`src/rtl/if1_pcgen_pkg.sv`:
```
// ---------------------------------------------------------------------------
// if1_pcgen_pkg
// Shared constants for the IF1 fetch-PC generator:
//   - FSM state encodings BOOT / RUN
//   - default reset PC, stall-bus width, branch-bus width
//   - IF1->IF2 bus width (grows by one bit when IF1_MISALIGN_CHK_EN is defined)
//   - dw_align(): force an address onto a 64-bit SRAM doubleword boundary
// ---------------------------------------------------------------------------
package if1_pcgen_pkg;

  localparam logic BOOT = 1'b0;
  localparam logic RUN  = 1'b1;

  localparam logic [31:0] RESET_PC_DEF = 32'h8000_0000;
  localparam int          STALL_BUS_WD = 6;
  localparam int          BR_BUS_WD    = 33;

`ifdef IF1_MISALIGN_CHK_EN
  localparam int IF12IF2_BUS_WD = 34;
`else
  localparam int IF12IF2_BUS_WD = 33;
`endif

  function automatic logic [31:0] dw_align(input logic [31:0] addr);
    return {addr[31:3], 3'b000};
  endfunction

endpackage

```
`src/rtl/if1_pcgen.sv`:
```
// ---------------------------------------------------------------------------
// if1_pcgen -- first fetch stage of the in-order RV32I pipeline.
//
// Owns the fetch PC, chooses the next PC (flush > branch > pending branch >
// sequential +4) and issues synchronous doubleword reads to the instruction
// SRAM. The PC whose address was issued in cycle N appears on if12if2_bus in
// cycle N+1, together with the SRAM read data; IF2 selects the 32-bit half
// using pc[2].
//
// Optional feature macro: IF1_MISALIGN_CHK_EN
//   When defined, a PC with pc[1:0]!=0 is flagged by a registered
//   fetch_misalign bit carried as the MSB of if12if2_bus, and the SRAM read
//   for that PC is suppressed.
//
// Ports:
//   clk, rst_n        clock, asynchronous active-low reset
//   stall[STALL_WD]   stall vector, bit 0 freezes IF1
//   flush, flush_pc   trap/exception redirect (highest priority)
//   br_bus[33]        {br_e, br_addr} from EX
//   inst_sram_*       read-only SRAM port (we/wdata tied to zero)
//   if12if2_bus       {[fetch_misalign,] pc_valid, pc} to IF2
// ---------------------------------------------------------------------------
module if1_pcgen
  import if1_pcgen_pkg::*;
#(
  parameter logic [31:0] RESET_PC   = RESET_PC_DEF,
  parameter int          STALL_WD   = STALL_BUS_WD,
  parameter int          IF12IF2_WD = IF12IF2_BUS_WD
) (
  input  logic                  clk,
  input  logic                  rst_n,
  input  logic [STALL_WD-1:0]   stall,
  input  logic                  flush,
  input  logic [31:0]           flush_pc,
  input  logic [BR_BUS_WD-1:0]  br_bus,
  output logic                  inst_sram_en,
  output logic [7:0]            inst_sram_we,
  output logic [31:0]           inst_sram_addr,
  output logic [63:0]           inst_sram_wdata,
  output logic [IF12IF2_WD-1:0] if12if2_bus
);

  logic [31:0] pc_q, pc_d;
  logic        pc_valid_q, pc_valid_d;
  logic        state_q, state_d;
  logic        pend_v_q, pend_v_d;
  logic [31:0] pend_pc_q, pend_pc_d;

  logic        br_e;
  logic [31:0] br_addr;
  logic        stall_if1;
  logic [31:0] next_pc;
  logic [31:0] fetch_pc;
  logic        accept;
  logic        en_raw;

  // Only bit 0 of the stall vector concerns IF1; the rest belong to later stages.
  logic unused_stall_bits;
  assign unused_stall_bits = ^stall[STALL_WD-1:1];

  assign br_e      = br_bus[32];
  assign br_addr   = br_bus[31:0];
  assign stall_if1 = stall[0];

  always_comb begin
    if (flush)         next_pc = flush_pc;
    else if (br_e)     next_pc = br_addr;
    else if (pend_v_q) next_pc = pend_pc_q;
    else               next_pc = pc_q + 32'd4;
  end

  always_comb begin
    pc_d       = pc_q;
    pc_valid_d = pc_valid_q;
    state_d    = state_q;
    pend_v_d   = pend_v_q;
    pend_pc_d  = pend_pc_q;
    fetch_pc   = pc_q;
    accept     = 1'b0;

    case (state_q)
      BOOT: begin
        // Redirects are not meaningful before the first fetch is accepted.
        fetch_pc = RESET_PC;
        if (!stall_if1) begin
          pc_d       = RESET_PC;
          pc_valid_d = 1'b1;
          state_d    = RUN;
          accept     = 1'b1;
        end
      end
      default: begin
        // A flush wins even under stall, so the trap target is never lost.
        if (flush || !stall_if1) begin
          fetch_pc   = next_pc;
          pc_d       = next_pc;
          pc_valid_d = 1'b1;
          pend_v_d   = 1'b0;
          accept     = 1'b1;
        end else begin
          // Re-read the held PC so IF2 keeps seeing valid data while frozen;
          // a branch resolved now is remembered (newest wins) for the release.
          fetch_pc = pc_q;
          if (br_e) begin
            pend_v_d  = 1'b1;
            pend_pc_d = br_addr;
          end
        end
      end
    endcase
  end

`ifdef IF1_MISALIGN_CHK_EN
  logic fetch_misalign_q, fetch_misalign_d;

  always_comb begin
    fetch_misalign_d = fetch_misalign_q;
    if (accept) fetch_misalign_d = (fetch_pc[1:0] != 2'b00);
  end

  // Also covers the stalled re-read, where fetch_pc is the held PC.
  assign en_raw = (fetch_pc[1:0] == 2'b00);

  always_ff @(posedge clk or negedge rst_n) begin
    if (!rst_n) fetch_misalign_q <= 1'b0;
    else        fetch_misalign_q <= fetch_misalign_d;
  end

  assign if12if2_bus = {fetch_misalign_q, pc_valid_q, pc_q};
`else
  logic unused_accept;
  assign unused_accept = accept;
  assign en_raw        = 1'b1;
  assign if12if2_bus   = {pc_valid_q, pc_q};
`endif

  always_ff @(posedge clk or negedge rst_n) begin
    if (!rst_n) begin
      pc_q       <= RESET_PC - 32'd4;
      pc_valid_q <= 1'b0;
      state_q    <= BOOT;
      pend_v_q   <= 1'b0;
      pend_pc_q  <= 32'd0;
    end else begin
      pc_q       <= pc_d;
      pc_valid_q <= pc_valid_d;
      state_q    <= state_d;
      pend_v_q   <= pend_v_d;
      pend_pc_q  <= pend_pc_d;
    end
  end

  assign inst_sram_en    = rst_n & en_raw;
  assign inst_sram_addr  = dw_align(fetch_pc);
  assign inst_sram_we    = 8'h00;
  assign inst_sram_wdata = 64'd0;

endmodule
```
`config.mk`:
```
export PLATFORM = ihp-sg13g2
export DESIGN_NAME = if1_pcgen
export DESIGN_NICKNAME = d
export VERILOG_FILES = /design/src/rtl/if1_pcgen_pkg.sv /design/src/rtl/if1_pcgen.sv
export SDC_FILE = /design/constraint.sdc
export NUM_CORES = 1
export LEC_CHECK = 0
export BUFFER_PORTS_ARGS = -buffer_cell sg13g2_buf_4
export CORE_MARGIN = 22
export CORE_UTILIZATION = 53
export CTS_CLUSTER_DIAMETER = 40
export DETAILED_ROUTE_END_ITERATION = 16
export PLACE_DENSITY = 0.85
export SYNTH_ARGS = -nofsm -noshare
export SYNTH_HDL_FRONTEND = slang
export SYNTH_SLANG_ARGS = --single-unit
```
`constraint.sdc`:
```
create_clock -name clk -period 2 [get_ports clk]
set_clock_uncertainty 0.1 [all_clocks]
set_input_delay 0.2 -clock clk [delete_from_list [all_inputs] [get_ports clk]]
set_output_delay 0.2 -clock clk [all_outputs]
set_load 0.03 [all_outputs]
```
`ihp-sg13g2_excerpts/config.mk`:
```
# Excerpt of ihp-sg13g2/config.mk
# The design's config.mk overrides what is set with ?=.
export DONT_USE_CELLS += \
sg13g2_lgcp_1 \
sg13g2_sighold \
sg13g2_slgcp_1 \
sg13g2_dfrbp_2
export IO_PLACER_V ?= Metal2
export IO_PLACER_H ?= Metal3
export CORE_MARGIN ?= 17.5
export PLACE_DENSITY ?= 0.65
export MIN_ROUTING_LAYER    ?= Metal2
export MAX_ROUTING_LAYER    ?= Metal5
```
`ihp-sg13g2_excerpts/tech.lef`:
```
# Excerpt of ihp-sg13g2/lef/sg13g2_tech.lef
LAYER Metal1
  TYPE ROUTING ;
  DIRECTION HORIZONTAL ;
  PITCH 0.42 ;
  WIDTH 0.16 ;
END Metal1
LAYER Metal2
  TYPE ROUTING ;
  DIRECTION VERTICAL ;
  PITCH 0.48 ;
  WIDTH 0.20 ;
END Metal2
LAYER Metal3
  TYPE ROUTING ;
  DIRECTION HORIZONTAL ;
  PITCH 0.42 ;
  WIDTH 0.20 ;
END Metal3
LAYER Metal4
  TYPE ROUTING ;
  DIRECTION VERTICAL ;
  PITCH 0.48 ;
  WIDTH 0.20 ;
END Metal4
LAYER Metal5
  TYPE ROUTING ;
  DIRECTION HORIZONTAL ;
  PITCH 0.42 ;
  WIDTH 0.20 ;
END Metal5
# Excerpt of ihp-sg13g2/lef/sg13g2_stdcell.lef
SITE CoreSite
  CLASS CORE ;
  SIZE 0.48 BY 3.78 ;
END CoreSite
```
`ihp-sg13g2_excerpts/setRC.tcl`:
```
# Excerpt of ihp-sg13g2/setRC.tcl
# Resistance in kohm and capacitance in pF, per um of wire. Final timing uses extracted values instead.
set_layer_rc -layer Metal2 -resistance 2.53519E-03 -capacitance 1.69121E-04
set_layer_rc -layer Metal3 -resistance 1.54329E-03 -capacitance 1.82832E-04
set_layer_rc -layer Metal4 -resistance 6.31424E-04 -capacitance 1.66454E-04
set_layer_rc -layer Metal5 -resistance 6.84051E-04 -capacitance 8.57431E-05
set_wire_rc -signal -resistance 2.07259E-03 -capacitance 1.73072E-04
set_wire_rc -clock -resistance 2.48603E-03 -capacitance 1.44812E-04
```
`ihp-sg13g2_excerpts/cells.lib`:
```
/* Parts of the Liberty data used for synthesis and timing (excerpt, values as in the source). It
   holds, for a selection of cell families, the type with the most instances after synthesis (run
   1). Some cells of the worst setup path after layout (run 1) are included. Some of that path's
   arcs have their delay table, in full. Further tables are examples, with their first few index
   points only. Everything else is left out. */
/* ihp-sg13g2/lib/sg13g2_stdcell_typ_1p20V_25C.lib */
library (sg13g2_stdcell_typ_1p20V_25C) {
  delay_model : table_lookup;
  capacitive_load_unit (1,pf);
  leakage_power_unit : "1pW";
  time_unit : "1ns";
  voltage_unit : "1V";
  nom_temperature : 25;
  nom_voltage : 1.2;
  operating_conditions (sg13g2_stdcell_typ_1p20V_25C) {
    process : 1;
    temperature : 25;
    voltage : 1.2;
  }
  lu_table_template (TIMING_DELAY_7x7ds1) {
    variable_1 : input_net_transition;
    variable_2 : total_output_net_capacitance;
  }
  power_lut_template (passive_POWER_7x1ds1) {
    variable_1 : input_transition_time;
  }
  cell (sg13g2_buf_1) {
    area : 7.2576;
    cell_leakage_power : 110.317;
    pin (X) {
      direction : "output";
      function : "A";
    }
    pin (A) {
      direction : "input";
      capacitance : 0.00226339;
    }
  }
  cell (sg13g2_dfrbpq_1) {
    area : 48.9888;
    cell_leakage_power : 510.516;
    pin (Q) {
      direction : "output";
      function : "IQ";
    }
    pin (CLK) {
      direction : "input";
      capacitance : 0.00276968;
      internal_power () {
        rise_power (passive_POWER_7x1ds1) {
          index_1 ("0.0186, 0.0966");
          values ( \
            "0.0110468, 0.0106605" \
          );
        }
      }
    }
    pin (D) {
      direction : "input";
      capacitance : 0.00141962;
    }
    pin (RESET_B) {
      direction : "input";
      capacitance : 0.00508666;
    }
    ff (IQ,IQN) {
      clear : "RESET_B'";
      clocked_on : "CLK";
      next_state : "D";
    }
  }
  cell (sg13g2_nor4_2) {
    area : 21.7728;
    pin (Y) {
      direction : "output";
      function : "!(A+B+C+D)";
      timing () {
        related_pin : "A";
        timing_sense : negative_unate;
        timing_type : combinational;
        cell_rise (TIMING_DELAY_7x7ds1) {
          index_1 ("0.0186, 0.0966, 0.174, 0.3294, 0.6408, 1.263, 2.5074");
          index_2 ("0.001, 0.0468, 0.078, 0.1296, 0.216, 0.36, 0.6");
          values ( \
            "0.111204, 0.386114, 0.570494, 0.875226, 1.38517, 2.23498, 3.65122", \
            "0.13666, 0.41212, 0.597162, 0.9026, 1.41326, 2.26325, 3.67965", \
            "0.153314, 0.431654, 0.616906, 0.92241, 1.43355, 2.28362, 3.69974", \
            "0.175937, 0.465974, 0.651832, 0.95763, 1.47227, 2.31937, 3.73643", \
            "0.202236, 0.523651, 0.715443, 1.02435, 1.53574, 2.3867, 3.80406", \
            "0.226634, 0.61119, 0.819002, 1.14323, 1.66535, 2.51877, 3.93516", \
            "0.251214, 0.738489, 0.981652, 1.3404, 1.89618, 2.77534, 4.20275" \
          );
        }
      }
    }
    pin (A) {
      direction : "input";
      capacitance : 0.00575888;
    }
    pin (B) {
      direction : "input";
      capacitance : 0.00571716;
    }
    pin (C) {
      direction : "input";
      capacitance : 0.00567206;
    }
    pin (D) {
      direction : "input";
      capacitance : 0.00553397;
    }
  }
  cell (sg13g2_o21ai_1) {
    area : 9.072;
    cell_leakage_power : 126.64;
    pin (Y) {
      direction : "output";
      function : "!((A1+A2)*B1)";
    }
    pin (A1) {
      direction : "input";
      capacitance : 0.00337155;
    }
    pin (A2) {
      direction : "input";
      capacitance : 0.0033406;
    }
    pin (B1) {
      direction : "input";
      capacitance : 0.00320963;
    }
  }
  cell (sg13g2_or3_1) {
    area : 12.7008;
    pin (X) {
      direction : "output";
      function : "(A+B+C)";
      timing () {
        related_pin : "B";
        timing_sense : positive_unate;
        timing_type : combinational;
        cell_fall (TIMING_DELAY_7x7ds1) {
          index_1 ("0.0186, 0.0966, 0.174, 0.3294, 0.6408, 1.263, 2.5074");
          index_2 ("0.001, 0.0234, 0.039, 0.0648, 0.108, 0.18, 0.3");
          values ( \
            "0.128107, 0.203094, 0.240933, 0.300179, 0.396809, 0.556906, 0.823261", \
            "0.156272, 0.231527, 0.269774, 0.328907, 0.425563, 0.585704, 0.852069", \
            "0.177169, 0.254006, 0.292505, 0.351961, 0.448708, 0.608977, 0.87564", \
            "0.209146, 0.28931, 0.328312, 0.388304, 0.485781, 0.645965, 0.91237", \
            "0.253286, 0.340232, 0.380473, 0.440705, 0.538595, 0.699444, 0.966367", \
            "0.31122, 0.411361, 0.453286, 0.516435, 0.613602, 0.774322, 1.04102", \
            "0.38955, 0.50993, 0.557556, 0.623937, 0.725409, 0.886033, 1.15326" \
          );
        }
      }
    }
    pin (A) {
      direction : "input";
      capacitance : 0.00259423;
    }
    pin (B) {
      direction : "input";
      capacitance : 0.00252763;
    }
    pin (C) {
      direction : "input";
      capacitance : 0.00240308;
    }
  }
}
```
The excerpt's cells in the synthesized netlist (run 1)
{"cell": "buf_1", "n": 135, "total_area_um2": 979.8}
{"cell": "dfrbpq_1", "n": 67, "total_area_um2": 3282.2}
{"cell": "o21ai_1", "n": 55, "total_area_um2": 499.0}
{"cell": "or3_1", "n": 7, "total_area_um2": 88.9}
{"cell": "nor4_2", "n": 5, "total_area_um2": 108.9}
{"cell": "types not in the excerpt (28)", "n": 445, "total_area_um2": 4638.9}
{"cell": "all cells", "n": 714, "total_area_um2": 9597.6}

Slew, load and delay along the final worst setup path (run 1)
With extracted wires. A load is pins plus wire; the timer also models wire resistance, so a delay can differ from the table's value at that load.
{"block": "layout_path_start", "kind": "register -> output", "launch_clock_arrival_ns": 0.3388}
{"cell": "dfrbpq_2", "arc": "CLK -> Q", "edge_in_out": "rise -> fall", "input_wire_delay_ns": 0.0000, "in_slew_ns": 0.0345, "load_pF": 0.0270, "cell_delay_ns": 0.2097, "out_arrival_ns": 0.5484}
{"cell": "nor4_2", "arc": "A -> Y", "edge_in_out": "fall -> rise", "input_wire_delay_ns": 0.0003, "in_slew_ns": 0.0537, "load_pF": 0.0090, "cell_delay_ns": 0.1707, "out_arrival_ns": 0.7194}
{"cell": "buf_1", "arc": "A -> X", "edge_in_out": "rise -> rise", "input_wire_delay_ns": 0.0000, "in_slew_ns": 0.1400, "load_pF": 0.0235, "cell_delay_ns": 0.1614, "out_arrival_ns": 0.8808}
{"cell": "nand3_1", "arc": "C -> Y", "edge_in_out": "rise -> fall", "input_wire_delay_ns": 0.0004, "in_slew_ns": 0.1024, "load_pF": 0.0124, "cell_delay_ns": 0.1561, "out_arrival_ns": 1.0374}
{"cell": "buf_2", "arc": "A -> X", "edge_in_out": "fall -> fall", "input_wire_delay_ns": 0.0001, "in_slew_ns": 0.1300, "load_pF": 0.0096, "cell_delay_ns": 0.1195, "out_arrival_ns": 1.1570}
{"cell": "or3_1", "arc": "B -> X", "edge_in_out": "fall -> fall", "input_wire_delay_ns": 0.0001, "in_slew_ns": 0.0311, "load_pF": 0.0051, "cell_delay_ns": 0.1462, "out_arrival_ns": 1.3034}
{"cell": "a21oi_1", "arc": "A2 -> Y", "edge_in_out": "fall -> rise", "input_wire_delay_ns": 0.0000, "in_slew_ns": 0.0400, "load_pF": 0.0117, "cell_delay_ns": 0.1262, "out_arrival_ns": 1.4296}
{"cell": "or2_1", "arc": "B -> X", "edge_in_out": "rise -> rise", "input_wire_delay_ns": 0.0001, "in_slew_ns": 0.1225, "load_pF": 0.0119, "cell_delay_ns": 0.1260, "out_arrival_ns": 1.5557}
{"cell": "buf_4", "arc": "A -> X", "edge_in_out": "rise -> rise", "input_wire_delay_ns": 0.0002, "in_slew_ns": 0.0587, "load_pF": 0.0366, "cell_delay_ns": 0.1213, "out_arrival_ns": 1.6772}
{"block": "layout_capture", "arrival_time_ns": 1.6778, "t_required_ns": 1.7000, "slack_ns": 0.0222}

==> results of run 1 <==
-- routing by layer --
metal	routed length, um	up-vias
Metal5	100	-
Metal4	2620	17
Metal3	12500	431
Metal2	14400	2883
Metal1	-	2810
-- what timing repair did --
item                                   in CTS  in global routing
setup endpoints to repair                  19                 23
pin swaps                                   2                 36
setup buffers                               5                 28
resized for setup                           8                 45
hold buffers                               41                  0
endpoints found under the hold margin      41                  0
-- cell type report --
class | count | area share, %
multi-input combinational | 441 | 37.5
timing repair buffer | 276 | 27.3
sequential | 67 | 25.6
tie | 75 | 4.23
clock buffer | 17 | 3.05
inverter | 43 | 1.82
clock inverter | 13 | 0.550
-- placed cells by master (no fill, tap or decap), types with 41 or more instances in the layout --
master and count:
nand2_1 45, a21oi_1 43, o21ai_1 55, nor2_1 44, dfrbpq_1 64, inv_1 56, buf_1 79, dlygate4sd3_1 41
tielo 75, buf_4 129
-- cells by family after synthesis --
kind of cell / share of synthesized area [%]
simple gates: 22.9
compound gates: 18.7
other cells: 0.0756
flops: 34.2
buf+inv: 17.0
xor+xnor: 0.605
mux: 6.43
-- through the flow --
step | total power, W | TNS (ns) | std cells
floorplan | 0.00284 | 0 | 788
global placement | 0.00317 | 0 | 829
detailed placement | 0.00320 | 0 | 829
CTS | 0.00430 | 0 | 905
global route | 0.00453 | -0.586 | 932
finish | 0.00438 | 0 | 932
-- power by group through the flow --
stage	clock (W)	sequential (W)	combinational, W
after floorplan	0	0.00212	0.000720
after global placement	0	0.00215	0.00102
after detailed placement	0	0.00216	0.00104
after CTS	0.00105	0.00215	0.00110
after global routing	0.00111	0.00217	0.00125
final	0.00105	0.00216	0.00117
-- flip-flops by register name (all words and copies together) (netlist names) --
register    flops
pend_pc_q      32
pend_v_q        1
state_q         1
pc_q           32
pc_valid_q      1
-- worst max-delay path, stage by stage (launching register included) --
cell,delay (ns)
dfrbpq_2,0.21
nor4_2,0.17
buf_1,0.16
nand3_1,0.16
buf_2,0.12
or3_1,0.15
a21oi_1,0.13
or2_1,0.13
buf_4,0.12
-- worst paths after layout --
path / startpoint / to / slack (ns)
max: pc_q[3] / inst_sram_addr[15] / 0.02
min: flush_pc[3] / pc_q[3] / 0.02
max reg2reg: pc_q[3] / pc_q[26] / 0.45
min reg2reg: pc_q[1] / pc_q[1] / 0.19
max in group asynchronous: rst_n / pend_pc_q[22] / 0.89
min in group asynchronous: rst_n / pend_pc_q[12] / 0.34
==> flow_metrics.env, run 1 <==
export IMPL_drc_errors=0
export IMPL_ys_seq_area_share_pct=34.2
export IMPL_vias_per_cell=6.59
export IMPL_grt_busiest_layer="Metal2"
export IMPL_cts_tree="done"
export IMPL_powerDensity_mw_per_mm2=340
export IMPL_first_iter_violations=469
export IMPL_yosys_cell_count_top_type="buf_1"
export IMPL_worst_pin_slew_ns=0.463
export IMPL_clock_latency_ns=0.34
export IMPL_peakVddDrop_uv=6720
export IMPL_synth_top_cell_by_area="dfrbpq_1"
export IMPL_drv_fanout=1
export IMPL_grt_metal3_usage_pct=18.3
export IMPL_hpwlAfterDp_um=22800
export IMPL_synthCells=714
export IMPL_grt_pass1_vias=5836
export IMPL_finalSetupViolCount=0
export IMPL_synth_avg_cell_area_um2=13.4
export IMPL_antenna_found_initial=0
export IMPL_portBuffers=131
export IMPL_cts_buffers=17
export IMPL_syn_area_mm2=0.00960
export IMPL_clk_pin_slew_ns=0.03
export IMPL_ys_warn_count=1
export IMPL_antennaDiodeCount=0
export IMPL_grt_max_degree=17
export IMPL_vias=6141
export IMPL_finalHoldViolations=0
export IMPL_core_area_mm2=0.0178
export IMPL_hold_class="input pin to register"
export IMPL_wl_per_cell_um=31.8
export IMPL_min_path_cells=4
export IMPL_synthTopCellsByCount="buf_1 (135), dfrbpq_1 (67), o21ai_1 (55)"
export IMPL_place_ws_ns=0.200
export IMPL_wl_um=29600
export IMPL_regArea_mm2=0.00329
export IMPL_intPower_w=0.00316
export IMPL_p_comb_share_pct=26.7
export IMPL_rsz0062_at_grt="yes"
export IMPL_nNetsFinal=995
export IMPL_switching_share_pct=27.7
export IMPL_die_h_um=179
export IMPL_period_share_pct=98.9
export IMPL_n_fill_cell=790
export IMPL_clock_sinks=67
export IMPL_die_area_mm2=0.0319
export IMPL_finalInstanceArea_mm2=0.0129
export IMPL_dieWidth_um=179
export IMPL_grt_pass1_wl_um=42600
export IMPL_num_tap_cells=0
export IMPL_holdWs_ns=0.0201
export IMPL_violations="max-fanout violations"
export IMPL_initial_core_util_pct=54.0
export IMPL_place_area_mm2=0.0112
export IMPL_num_io_pins=212
export IMPL_r2r_cells=9
export IMPL_ys_types=33
export IMPL_drv_cap=0
export IMPL_p_sw_w=0.00121
export IMPL_multi_input_area_mm2=0.00483
export IMPL_synth_area_top_cells="dfrbpq_1 (34%), buf_1 (10%), mux2_1 (6.4%)"
export IMPL_end_kind="primary output"
export IMPL_crit_arrival_ns=1.68
export IMPL_detail_route_antenna_nets=0
export IMPL_h_tree_depth=4
export IMPL_status="finished with violations"
export IMPL_drive_gt1_share_pct=22.5
export IMPL_fin_ws_ns=0.0222
export IMPL_post_route_min_period_ns=1.98
export IMPL_cp_start_kind="register"
export IMPL_slew_viol_final=0
export IMPL_clk_path_buf_depth=2
export IMPL_p_clk_share_pct=24.0
export IMPL_grt_usage_pct=12.0
export IMPL_pwr_share_seq_pct=49.3
export IMPL_gp_congestion=0.568
export IMPL_area_delta_synth_final_pct=34.0
export IMPL_path_class="register to primary output"
export IMPL_cp_max_fo=6
export IMPL_cp_required_ns=1.70
export IMPL_ys_flop_type="dfrbpq_1"
export IMPL_ys_ff_latch=67
export IMPL_timing_fmax_mhz=506
export IMPL_use_metal2_pct=30.8
export IMPL_slew_headroom_pct=81.5
export IMPL_p_leak_nw=417
export IMPL_globalRouteOverflowTotal=0
export IMPL_synth_top_area_share_pct=34.2
export IMPL_cts_root_buf="buf_4"
export IMPL_use_metal4_pct=0.580
export IMPL_rows=35
export IMPL_final_core_util_pct=72.3
export IMPL_drtPass1Iterations=5
Power figures use the tool's default switching activity.
==> run 2, diff against run 1 <==
--- a/config.mk
+++ b/config.mk
@@ -10,6 +10,7 @@
 export CORE_UTILIZATION = 53
 export CTS_CLUSTER_DIAMETER = 40
 export DETAILED_ROUTE_END_ITERATION = 16
+export HOLD_SLACK_MARGIN = 0.1
 export PLACE_DENSITY = 0.85
 export SYNTH_ARGS = -nofsm -noshare
 export SYNTH_HDL_FRONTEND = slang
==> flow_metrics.env, run 2 (synthesized netlist as in run 1, its figures left out) <==
export IMPL_power_total_w=0.00439
export IMPL_rows=35
export IMPL_peakVddDrop_uv=6810
export IMPL_globalRouteOverflowTotal=0
export IMPL_violations="max-fanout violations, negative setup slack"
export IMPL_drc_errors=0
export IMPL_powerDensity_mw_per_mm2=336
export IMPL_num_io_pins=212
export IMPL_grt_pass1_wl_um=43300
export IMPL_area_delta_synth_final_pct=36.2
export IMPL_wl_um=30000
export IMPL_dieWidth_um=179
export IMPL_clk_path_buf_depth=2
export IMPL_p_comb_share_pct=27.0
export IMPL_drive_gt1_share_pct=22.1
export IMPL_grt_busiest_layer="Metal2"
export IMPL_clock_sinks=67
export IMPL_cpMostUsedCell="buf_4"
export IMPL_cp_start_kind="register"
export IMPL_slowest_delay_ns=0.21
export IMPL_use_metal4_pct=0.682
export IMPL_slew_headroom_pct=82.1
export IMPL_end_kind="primary output"
export IMPL_antenna_found_initial=0
export IMPL_post_route_min_period_ns=2.01
export IMPL_pwr_share_seq_pct=49.2
export IMPL_cts_root_buf="buf_4"
export IMPL_critPathSlowestCell="dfrbpq_2"
export IMPL_wl_per_cell_um=31.7
export IMPL_antennaDiodeCount=0
export IMPL_hold_class="input pin to register"
export IMPL_clock_latency_ns=0.34
export IMPL_place_area_mm2=0.0112
export IMPL_period_share_pct=100
export IMPL_finalInstanceArea_mm2=0.0131
export IMPL_worstPathCellList="nor4_2 -> buf_2 -> nand4_1 -> buf_4 -> buf_8 -> nor2_2 -> xnor2_1 -> o21ai_1 -> buf_4"
export IMPL_grt_usage_pct=12.2
export IMPL_cts_tree="done"
export IMPL_drv_cap=0
export IMPL_drv_fanout=1
export IMPL_portBuffers=131
export IMPL_clk_pin_slew_ns=0.03
export IMPL_h_tree_depth=4
export IMPL_switching_share_pct=27.7
export IMPL_die_area_mm2=0.0319
export IMPL_worst_pin_slew_ns=0.448
export IMPL_vias=6224
export IMPL_finalHoldViolations=0
export IMPL_place_ws_ns=0.200
export IMPL_cp_max_fo=8
export IMPL_final_cell_mix="buf_4 (130), buf_1 (76), tielo (75)"
export IMPL_die_h_um=179
export IMPL_first_iter_violations=554
export IMPL_timing_fmax_mhz=498
export IMPL_cts_buffers=17
export IMPL_rsz0062_at_grt="yes"
export IMPL_detail_route_antenna_nets=0
export IMPL_initial_core_util_pct=54.0
export IMPL_num_tap_cells=0
export IMPL_core_area_mm2=0.0178
export IMPL_top_regs="pc_q x32, pend_pc_q x32"
export IMPL_slew_viol_final=0
export IMPL_path_class="register to primary output"
export IMPL_status="finished with violations"
export IMPL_cp_required_ns=1.70
export IMPL_vias_per_cell=6.59
export IMPL_grt_metal3_usage_pct=18.3
export IMPL_nNetsFinal=1008
export IMPL_hpwlAfterDp_um=22800
export IMPL_layout_commonest_cell="buf_4"
export IMPL_gp_congestion=0.568
export IMPL_drtPass1Iterations=5
export IMPL_grt_pass1_vias=5896
export IMPL_crit_arrival_ns=1.71
export IMPL_grt_max_degree=17
export IMPL_p_sw_w=0.00122
export IMPL_finalSetupViolCount=2
export IMPL_fin_ws_ns=-0.00940
export IMPL_use_metal2_pct=31.6
export IMPL_p_clk_share_pct=23.8
export IMPL_p_leak_nw=414
export IMPL_intPower_w=0.00317
## run 2: changes by cell type in the layout (fill, tap and decap cells not counted)
| cell | previous run | this run |
|---|---|---|
| buf_1 | 79 | 76 |
| nand2b_2 | 1 | 0 |
| nand2_2 | 4 | 3 |
| nand2_1 | 45 | 46 |
| nand2b_1 | 14 | 15 |
| buf_16 | 1 | 0 |
| buf_8 | 24 | 25 |
| buf_4 | 129 | 130 |
| dlygate4sd3_1 | 41 | 56 |
## run 2: critical path: cells and delay by family (launching register included)
family          cells  cell delay (ns)
buf+inv             4             0.53
simple gates        3             0.39
flops               1             0.21
compound gates      1             0.13
xor+xnor            1             0.10
## run 2: final cells by class
cell class                 count  area [um^2]
inverter                      43          234
sequential                    67         3290
fill                         751         4710
clock buffer                  17          392
timing repair buffer         289         3720
clock inverter                13         70.8
multi-input combinational    441         4820
tie                           75          544
## run 2: worst paths after layout
check	from	to	slack [ns]	cells after the start
setup / recovery	pc_q[3]	inst_sram_addr[28]	-0.009	9
hold / removal	flush_pc[13]	pc_q[13]	0.12	5
setup reg to reg	state_q	pc_q[6]	0.27	5
hold reg to reg	pc_valid_q	pc_valid_q	0.20	1
max in group asynchronous	rst_n	pend_pc_q[20]	0.90	4
min in group asynchronous	rst_n	pend_pc_q[12]	0.34	2
## run 2: timing repair
item                                    4_1_cts  5_1_grt
hold buffers                                 56        0
setup buffers                                 5       26
gates resized for setup                       8       43
pin swaps                                     2       35
endpoints found under the hold margin        57        0
endpoints found under the setup margin       19       23
## run 2: stage by stage
stage          util [%]  hold WS [ns]  TNS (ns)  std cells
4_1_cts            71.0         0.106         0        920
2_1_floorplan         -         0.161         0        788
5_1_grt            73.5         0.115    -0.578        945
3_5_place_dp       62.9         0.183         0        829
6_report           73.5         0.123  -0.00948        945
3_3_place_gp       62.9         0.178         0        829
## run 2: power groups by stage
| stage | logic, W | registers, W | clock network [W] |
|---|---|---|---|
| after floorplan | 0.000720 | 0.00212 | 0 |
| after global placement | 0.00102 | 0.00215 | 0 |
| after detailed placement | 0.00104 | 0.00216 | 0 |
| after CTS | 0.00112 | 0.00215 | 0.00105 |
| after global routing | 0.00126 | 0.00217 | 0.00111 |
| final | 0.00119 | 0.00216 | 0.00105 |
## run 2: routing by layer
| metal | share of wire, % | wire length (um) |
|---|---|---|
| Metal5 | 0.22 | 66 |
| Metal2 | 49 | 14600 |
| Metal4 | 9.0 | 2710 |
| Metal3 | 42 | 12600 |
